==> src/rtl/c_result_streamer.sv <==
// Snapshots the systolic array's N*N result on each done rising edge and streams it row-major
// over valid/ready with a write address. Define C_RESULT_STREAMER_CHECKSUM_EN to add `checksum`.
module c_result_streamer #(
  parameter int unsigned N         = 4,
  parameter int unsigned ACCW      = 16,
  parameter int unsigned ADDRW     = 9,
  parameter int unsigned BASE_ADDR = 0
) (
  input  logic                    clk,
  input  logic                    reset,
  input  logic                    done_in,
  input  logic [ACCW*N*N-1:0]     c_flat,
  output logic                    m_valid,
  input  logic                    m_ready,
  output logic [ACCW-1:0]         m_data,
  output logic [ADDRW-1:0]        m_addr,
  output logic                    m_last,
  output logic                    busy,
  output logic                    wr_done,
`ifdef C_RESULT_STREAMER_CHECKSUM_EN
  output logic [ACCW+$clog2(N*N)-1:0] checksum,
`endif
  output logic                    overrun
);

  localparam int unsigned Elems = N * N;
  localparam int unsigned IdxW  = (Elems > 1) ? $clog2(Elems) : 1;
  localparam logic [IdxW-1:0]  LastIdx  = IdxW'(Elems - 1);
  localparam logic [ADDRW-1:0] BaseAddr = ADDRW'(BASE_ADDR);

  typedef enum logic {StIdle, StStream} state_e;

  state_e                r_state, w_state_nxt;
  logic                  r_done_q;
  logic [ACCW*Elems-1:0] r_snap;
  logic [IdxW-1:0]       r_idx, w_idx_nxt;
  logic                  r_wr_done, w_wr_done_nxt;
  logic                  r_overrun, w_overrun_nxt;
  logic                  w_cap, w_capture, w_xfer, w_at_last;

  assign w_cap     = done_in & ~r_done_q;
  assign w_at_last = (r_idx == LastIdx);
  assign w_xfer    = m_valid & m_ready;

  // A cap seen on the final-beat cycle is still in StStream, so it counts as overrun.
  always_comb begin
    w_state_nxt   = r_state;
    w_idx_nxt     = r_idx;
    w_wr_done_nxt = 1'b0;
    w_overrun_nxt = r_overrun;
    w_capture     = 1'b0;
    unique case (r_state)
      StIdle: begin
        if (w_cap) begin
          w_capture   = 1'b1;
          w_idx_nxt   = '0;
          w_state_nxt = StStream;
        end
      end
      StStream: begin
        if (w_cap) w_overrun_nxt = 1'b1;
        if (w_xfer) begin
          if (w_at_last) begin
            w_idx_nxt     = '0;
            w_state_nxt   = StIdle;
            w_wr_done_nxt = 1'b1;
          end else begin
            w_idx_nxt = r_idx + 1'b1;
          end
        end
      end
    endcase
  end

  always_ff @(posedge clk) begin
    if (reset) begin
      r_state   <= StIdle;
      r_done_q  <= 1'b0;
      r_idx     <= '0;
      r_wr_done <= 1'b0;
      r_overrun <= 1'b0;
    end else begin
      r_state   <= w_state_nxt;
      r_done_q  <= done_in;
      r_idx     <= w_idx_nxt;
      r_wr_done <= w_wr_done_nxt;
      r_overrun <= w_overrun_nxt;
    end
  end

  always_ff @(posedge clk) begin
    if (w_capture) r_snap <= c_flat;
  end

  assign m_valid = (r_state == StStream);
  assign busy    = m_valid;
  assign m_last  = m_valid & w_at_last;
  assign m_data  = m_valid ? r_snap[r_idx*ACCW +: ACCW] : '0;
  assign m_addr  = BaseAddr + ADDRW'(r_idx);
  assign wr_done = r_wr_done;
  assign overrun = r_overrun;

`ifdef C_RESULT_STREAMER_CHECKSUM_EN
  localparam int unsigned CsW = ACCW + $clog2(Elems);

  logic [CsW-1:0] r_checksum;

  always_ff @(posedge clk) begin
    if (reset || w_capture) begin
      r_checksum <= '0;
    end else if (w_xfer) begin
      r_checksum <= r_checksum + CsW'(m_data);
    end
  end

  assign checksum = r_checksum;
`endif

endmodule

==> config.mk <==
export PLATFORM = ihp-sg13g2
export DESIGN_NAME = c_result_streamer
export DESIGN_NICKNAME = d
export VERILOG_FILES = /design/src/rtl/c_result_streamer.sv
export SDC_FILE = /design/constraint.sdc
export NUM_CORES = 1
export LEC_CHECK = 0
export ABC_AREA = 1
export BUFFER_PORTS_ARGS = -buffer_cell sg13g2_buf_2
export CAP_MARGIN = 30
export CORE_MARGIN = 24
export CORE_UTILIZATION = 55
export CTS_BUF_LIST = sg13g2_buf_16
export DETAILED_ROUTE_END_ITERATION = 8
export GPL_ROUTABILITY_DRIVEN = 1
export PLACE_DENSITY = 0.81
export SYNTH_ARGS = -nofsm -noshare
export SYNTH_HDL_FRONTEND = slang
export SYNTH_SLANG_ARGS = --single-unit
export TNS_END_PERCENT = 20
==> constraint.sdc <==
create_clock -name clk -period 1.1 [get_ports clk]
set_input_delay 0 -clock clk [delete_from_list [all_inputs] [get_ports clk]]
set_output_delay 0 -clock clk [all_outputs]
set_load 0.02 [all_outputs]
==> impl_metrics.ini, run 1 <==
[outcome]
outcome = complete, but fails checks
violations = negative setup slack

[place]
preCtsSetupSlack_ps = -252
place.gp.congestion = 0.561
dp_hpwl_mm = 47.4
io_buffers = 284
placed_area_um2 = 28700

[job]
drv_cap = 0

[sta]
holdWs_ps = 16.7
hold_viol = 0
drv_fanout = 0
drv_slew = 0
max_freq_mhz = 679
fin_skew_ps = 5.19
final.period_utilization_pct = 134
setup_viol = 20
relSlewSlack_pct = 91.5
fin_ws_ps = -373
worst-slew-pin-transition_ps = 213
rsz0062_at_grt = yes
period_needed_ps = 1470

[clock_tree]
h-tree-depth = 3
cts_tree = done
clock-sinks = 264
cts_buffers = 42
insertion_delay_ps = 260
cts.path.max_buffers = 3
clk_transition_reported_paths_ps = 30
cts_root_buffer = buf_16

[pwr]
finalPower_mw = 29.2
power_frac_clock_pct = 32.9
total_leakage_power_nw = 791
power_density_nw_per_um2 = 805
seqPwrFrac_pct = 53.1
combPwrFrac_pct = 14.0
cellInternalPower_mw = 23.7
switching_share_pct = 18.7
ir_drop_mv = 21.4
power_switching_mw = 5.47

[setup_path]
cp_data_arrival_time_ps = 1470
path_class = flop to output pin
critPathCaptureType = output pin
crit_required_ps = 1100
r2r_slack_ps = -20
rr_worst_depth = 10
startpoint_type = flop
worst-path-max-fanout = 8

[floorplan]
die-width_um = 255
fp.dieH_um = 255
fp.coreArea_um2 = 42200
boundaryPins = 290
dieArea_um2 = 65200
rows = 54
n_tap_cell = 0
start_util_pct = 56.0

[global_routing]
groute.usage.overall_pct = 14.5
antenna_found_initial = 0
grt-ovfl-total = 0
grt_pass1_vias = 12682
grt_pass1_wl_mm = 105
grt_max_degree = 9

[finish]
nets = 2425
drive_above_1_share_pct = 26.1
antenna_cells = 0
layout_common_cells = 318 x buf_2, 264 x tiehi, 261 x dfrbpq_1
final_common_cell = buf_2
fin_util_pct = 85.8
final_cell_area_um2 = 36200
fillers = 1259
synthToLayoutAreaGrowth_pct = 53.2

[route]
drt_first_pass_iters = 5
drc = 0
wl_mm = 73.7
post_drt_wl_per_cell_um = 34.0
drtIter0Drc = 996
ant_nets = 0
vias = 12586
vias_per_cell = 5.80

[yosys]
syn-cell-area_um2 = 23600
yosys_warnings = 1
synthCells = 1223
postSynthAreaPerCell_um2 = 19.3
synth_area_leaders = dfrbpq_1 55%, mux2_1 16%, nand3_1 5.1%
synthDistinctLibCells = 25
synth_seq_area_share_pct = 54.7
synth_top_area_cell = dfrbpq_1
ys_ff_latch = 264
yosys.area.top_type_share_pct = 54.7

[min_path]
hold_path.class = input port to flop
hold_depth = 5
-- synth_stat cells --
library cell,count
mux2_1,212
a21o_1,1
nand2b_1,58
buf_4,13
inv_1,50
o21ai_1,14
buf_16,1
nor2b_1,9
tielo,1
nand2_2,2
inv_16,1
nor2_2,3
nor2b_2,20
dfrbpq_1,264
buf_1,10
buf_2,30
buf_8,35
nand2_1,132
tiehi,1
nor3_1,10
inv_4,1
a21oi_1,116
inv_2,3
nand3_1,132
nor2_1,104
-- through the flow --
stage	setup TNS [ps]	cells
after floorplan	0	1490
after global placement	-886	1853
after global routing	-6630	2170
after detailed placement	-2160	1854
after CTS	-4590	2163
final	-4910	2170
-- final timing paths --
| check | to | startpoint |
|---|---|---|
| max | m_data[0] | r_idx[0] |
| min | wr_done | m_ready |
| max reg2reg | r_idx[3] | r_idx[0] |
| min reg2reg | r_snap[205] | r_snap[205] |
-- state kept, by name (all words and copies together) (netlist names) --
signal    count
overrun       1
r_idx         4
busy          1
r_done_q      1
r_snap      256
wr_done       1
-- repair_timing --
| action | 4_1_cts | 5_1_grt |
|---|---|---|
| setup buffers | 3 | 8 |
| gates resized for setup | 92 | 80 |
| hold endpoints to repair | 261 | 0 |
| setup endpoints to repair | 17 | 140 |
| pin swaps | 61 | 41 |
| hold buffers | 258 | 0 |
-- final cells by class --
type | instances | area (µm²) | share of cell area (%)
sequential | 264 | 12900 | 35.7
timing repair buffer | 720 | 9470 | 26.1
multi-input combinational | 813 | 9310 | 25.7
clock buffer | 49 | 2220 | 6.13
tie | 269 | 1950 | 5.39
inverter | 55 | 347 | 0.956
-- metal layers --
metal | global-route usage, % | wire length (µm) | up-vias
Metal5 | 0 | 42 | -
Metal4 | 2.37 | 7000 | 10
Metal3 | 20.3 | 28900 | 687
Metal2 | 37.5 | 37800 | 5946
Metal1 | - | - | 5943
-- power groups by stage --
stage               Clock, mW  Sequential [mW]  Combinational, mW
CTS                      9.52             15.4               3.77
finish                   9.61             15.5               4.07
floorplan                   0             15.2               2.13
global route             9.94             15.6               4.35
global placement            0             15.5               2.91
detailed placement          0             15.5               2.99
-- worst max-delay path, stage by stage (launching register included) --
cell and delay [ps]:
dfrbpq_2 220, buf_8 110, inv_16 40, nand2_2 90, buf_8 120, buf_2 90, nor2b_1 70, nor2_1 50
nand2_1 40, nand3_1 100, a21oi_1 140, buf_2 150
-- logic make-up (layout without fill, tap and decap cells) --
group / Yosys count / count (layout) / share of synthesized area (%)
compound gates: 131 / 131 / 5.04
flops: 264 / 264 / 54.7
mux: 212 / 212 / 16.3
simple gates: 470 / 470 / 16.6
buf+inv: 144 / 824 / 7.37
other cells: 2 / 269 / 0.0614
Note: power is estimated with default switching activity, not from simulation.
==> run 2: changes to the inputs <==
--- a/config.mk
+++ b/config.mk
@@ -8,6 +8,7 @@
 export ABC_AREA = 1
 export BUFFER_PORTS_ARGS = -buffer_cell sg13g2_buf_2
 export CAP_MARGIN = 30
+export CORE_ASPECT_RATIO = 0.7
 export CORE_MARGIN = 24
 export CORE_UTILIZATION = 55
 export CTS_BUF_LIST = sg13g2_buf_16
==> impl_metrics.ini, run 2 (synthesized netlist as in run 1, its figures left out) <==
[outcome]
outcome = complete, but fails checks
violations = negative setup slack

[pwr]
total_leakage_power_nw = 793
seqPwrFrac_pct = 53.1
power_switching_mw = 5.59
cellInternalPower_mw = 23.7
power_density_nw_per_um2 = 809
finalPower_mw = 29.3
ir_drop_mv = 16.6
power_frac_clock_pct = 33.0
switching_share_pct = 19.1
combPwrFrac_pct = 13.9

[route]
ant_nets = 0
vias = 12775
drt_first_pass_iters = 5
vias_per_cell = 5.88
post_drt_wl_per_cell_um = 35.6
drtIter0Drc = 941
wl_mm = 77.3
drc = 0

[global_routing]
antenna_found_initial = 0
grt_max_degree = 9
groute.usage.overall_pct = 14.5
grt_pass1_vias = 12962
grt_pass1_wl_mm = 106
grt-ovfl-total = 0

[place]
preCtsSetupSlack_ps = -299
io_buffers = 284
dp_hpwl_mm = 48.8
place.gp.congestion = 0.576

[finish]
synthToLayoutAreaGrowth_pct = 52.9
antenna_cells = 0
fillers = 1238
nets = 2428
largest_register_ffs = 256
final_common_cell = buf_2
drive_above_1_share_pct = 24.7
top_regs = r_snap: 256 flops, r_idx: 4 flops
layout_common_cells = 320 x buf_2, 264 x tiehi, 262 x dfrbpq_1
regMostFlops = r_snap

[sta]
hold_viol = 0
drv_slew = 0
max_freq_mhz = 662
relSlewSlack_pct = 89.6
drv_fanout = 0
fin_ws_ps = -410
setup_viol = 56
final.period_utilization_pct = 137
rsz0062_at_grt = yes
period_needed_ps = 1510
worst-slew-pin-transition_ps = 261
fin_skew_ps = 6.26

[job]
drv_cap = 0

[floorplan]
start_util_pct = 56.1
boundaryPins = 290
die-width_um = 296
rows = 45
fp.coreArea_um2 = 42100
n_tap_cell = 0
fp.dieH_um = 221
dieArea_um2 = 65500

[setup_path]
startpoint_type = flop
critical-path-max-stage-delay_ps = 210
cp_slowest_cell = dfrbpq_2
cp_data_arrival_time_ps = 1510
crit_top_cell = buf_16
cp_top_family = buffers and inverters
crit_buf_inv = 6
worst-path-max-fanout = 8
path_class = flop to output pin
crit_required_ps = 1100
crit_chain = buf_16, buf_16, buf_16, buf_16, buf_1, nand3_1, nand2_1, nor2_2, nand2_2, nand3_1, a21oi_1, buf_2
critPathCaptureType = output pin

[clock_tree]
cts.path.max_buffers = 3
cts_tree = done
insertion_delay_ps = 270
cts_root_buffer = buf_16
cts_buffers = 42
clk_transition_reported_paths_ps = 30
clock-sinks = 264
h-tree-depth = 3

[min_path]
hold_path.class = input port to flop
-- run 2: tightest hold or removal path: stages --
cell,delay [ps]
buf_2,60
nand2_1,90
a21o_1,130
a21oi_1,30
-- run 2: cell type report --
cell class	instances	area [µm²]	area share, %
timing repair buffer	723	9510	26.3
inverter	55	339	0.938
multi-input combinational	813	9200	25.4
sequential	264	12900	35.8
tie	269	1950	5.40
clock buffer	49	2220	6.15
-- run 2: repair_timing --
action,in CTS,in global routing
setup buffers,3,1
hold buffers,258,0
endpoints found under the setup margin,18,63
pin swaps,35,38
resized for setup,73,53
endpoints found under the hold margin,262,0
-- run 2: path summary, 6_finish.rpt --
| check | from | to | slack (ps) | cells after the start |
|---|---|---|---|---|
| setup reg to reg | r_idx[0] | r_idx[3] | -20 | 9 |
| setup / recovery | r_idx[0] | m_data[15] | -410 | 12 |
| hold reg to reg | r_snap[215] | r_snap[215] | 290 | 2 |
| hold / removal | m_ready | r_idx[0] | 80 | 4 |
-- run 2: metrics by stage --
stage	cell area (µm²)	util, %	hold WS [ps]	TNS (ps)	std cells
4_1_cts	35800	85.1	26.5	-5080	2172
3_5_place_dp	28900	68.6	167	-3240	1862
2_1_floorplan	25600	-	55.9	0	1490
6_report	36200	85.8	77.0	-5950	2173
3_3_place_gp	28900	68.5	161	-595	1860
5_1_grt	36200	85.8	59.4	-7620	2173
-- run 2: power by group through the flow --
stage	clock, mW	combinational (mW)	sequential [mW]
floorplan	0	2.13	15.2
global placement	0	2.92	15.5
detailed placement	0	3.00	15.5
CTS	9.49	3.75	15.5
global route	9.95	4.31	15.6
finish	9.66	4.07	15.5
-- run 2: layer usage --
layer | global-route usage, % | wire length (µm) | vias to the layer above
Metal5 | 0 | 223 | -
Metal3 | 21.3 | 31200 | 744
Metal1 | - | - | 5939
Metal4 | 2.41 | 6750 | 19
Metal2 | 36.3 | 39100 | 6073
==> run 3: changes to the inputs <==
==> constraint.sdc (replaced) <==
create_clock -name clk -period 1.5 [get_ports clk]
set_input_delay 0 -clock clk [delete_from_list [all_inputs] [get_ports clk]]
set_output_delay 0 -clock clk [all_outputs]
set_load 0.02 [all_outputs]
==> impl_metrics.ini, run 3 (synthesized netlist as in run 1, its figures left out) <==
[finish]
drive_above_1_share_pct = 21.9
antenna_cells = 0
synthToLayoutAreaGrowth_pct = 48.2
largest_register_ffs = 256
top_regs = r_snap: 256 flops, r_idx: 4 flops
final_common_cell = buf_2
regMostFlops = r_snap
fillers = 1371
layout_common_cells = 312 x buf_2, 264 x tiehi, 261 x dfrbpq_1
nets = 2403

[global_routing]
grt-ovfl-total = 0
grt_pass1_wl_mm = 103
grt_max_degree = 9
antenna_found_initial = 0
grt_pass1_vias = 12671
groute.usage.overall_pct = 14.1

[sta]
final.period_utilization_pct = 98.7
relSlewSlack_pct = 88.3
setup_viol = 0
tns_ps = 0
max_freq_mhz = 675
rsz0062_at_grt = yes
drv_slew = 0
fin_skew_ps = 6.13
hold_viol = 0
drv_fanout = 0
period_needed_ps = 1480
worst-slew-pin-transition_ps = 293
holdWs_ps = 73.8

[route]
post_drt_wl_per_cell_um = 34.4
drc = 0
route.metal4.wl_mm = 6.35
wl_mm = 73.9
dr_wl_metal3_mm = 31.1
wirelength_metal2_mm = 36.4
vias_per_cell = 5.84
vias = 12544
drtIter0Drc = 1165
drt_first_pass_iters = 5
ant_nets = 0

[setup_path]
critPathCaptureType = output pin
startpoint_type = flop
crit_required_ps = 1500
path_class = flop to output pin
worst-path-max-fanout = 8
cp_data_arrival_time_ps = 1480

[pwr]
ir_drop_mv = 7.23
total_leakage_power_nw = 814
power_density_nw_per_um2 = 607

[floorplan]
fp.coreArea_um2 = 42100
start_util_pct = 56.1
fp.dieH_um = 221
n_tap_cell = 0
rows = 45
boundaryPins = 290
die-width_um = 296
dieArea_um2 = 65500

[clock_tree]
clk_transition_reported_paths_ps = 30
cts_tree = done
clock-sinks = 264
cts_root_buffer = buf_16
h-tree-depth = 3
insertion_delay_ps = 260
cts_buffers = 42
cts.path.max_buffers = 3

[place]
dp_hpwl_mm = 49.7
place.gp.congestion = 0.593
io_buffers = 284

[min_path]
hold_path.class = input port to flop

[outcome]
outcome = finished, final reports clean

[job]
drv_cap = 0
==> run 3: cell count changes in the layout (fill, tap and decap cells not counted), sizes merged <==
cell | before | now
buf | 514 | 489
==> run 3: path summary, 6_finish.rpt <==
check	slack [ps]	endpoint	start	depth (start not counted)
worst max-delay path	20	m_data[15]	r_idx[1]	9
worst min-delay path	70	wr_done	m_ready	5
worst max register to register	70	r_snap[38]	busy	6
worst min register to register	300	r_snap[206]	r_snap[206]	2
==> run 3: layout make-up <==
cell class              instances  area (µm²)  share of cell area [%]
repair buffers                698        8500                    24.2
multi-input cells             813        9090                    25.9
clock buffers                  49        2220                    6.34
flip-flops and latches        264       12900                    36.9
tie cells                     269        1950                    5.57
inverters                      55         350                   0.999
==> run 3: power by group <==
| part | total, mW | internal (mW) | switching, mW |
|---|---|---|---|
| registers | 11.4 | 10.9 | 0.560 |
| logic | 2.79 | 1.62 | 1.17 |
| clock network | 7.08 | 4.75 | 2.33 |
==> run 3: timing repair <==
action                     in CTS  in global routing
hold endpoints to repair      261                  0
resized for setup              45                 86
pin swaps                       2                 23
setup buffers                   0                 17
setup endpoints to repair      16                 16
hold buffers                  258                  0
gates cloned                    0                  0
==> run 3: routing by layer <==
metal   GRT usage (%)  vias up  part of all wire [%]
Metal1              -     5886                     -
Metal2           34.9     5861                    49
Metal3           21.5      786                    42
Metal4           1.92       11                   8.6
Metal5              0        -                  0.16
==> run 3: through the flow <==
| step | worst slack (ps) | util (%) | instances | instance area (µm²) | power [mW] |
|---|---|---|---|---|---|
| after floorplan | 512 | - | 1490 | 25600 | 12.7 |
| after global placement | 153 | 66.2 | 1824 | 27900 | 13.4 |
| after detailed placement | 163 | 66.2 | 1824 | 27900 | 13.5 |
| after CTS | 2.23 | 81.8 | 2131 | 34500 | 20.9 |
| after global routing | -82.2 | 83.2 | 2148 | 35100 | 21.8 |
| final | 19.4 | 83.2 | 2148 | 35100 | 21.3 |
==> run 3: worst max-delay path, stage by stage, from the launching register on <==
cell,delay [ps]
dfrbpq_2,260
inv_8,70
nor2_2,80
buf_8,100
buf_4,120
a21oi_1,110
nand3_1,70
nand3_1,150
a21oi_2,130
buf_2,130
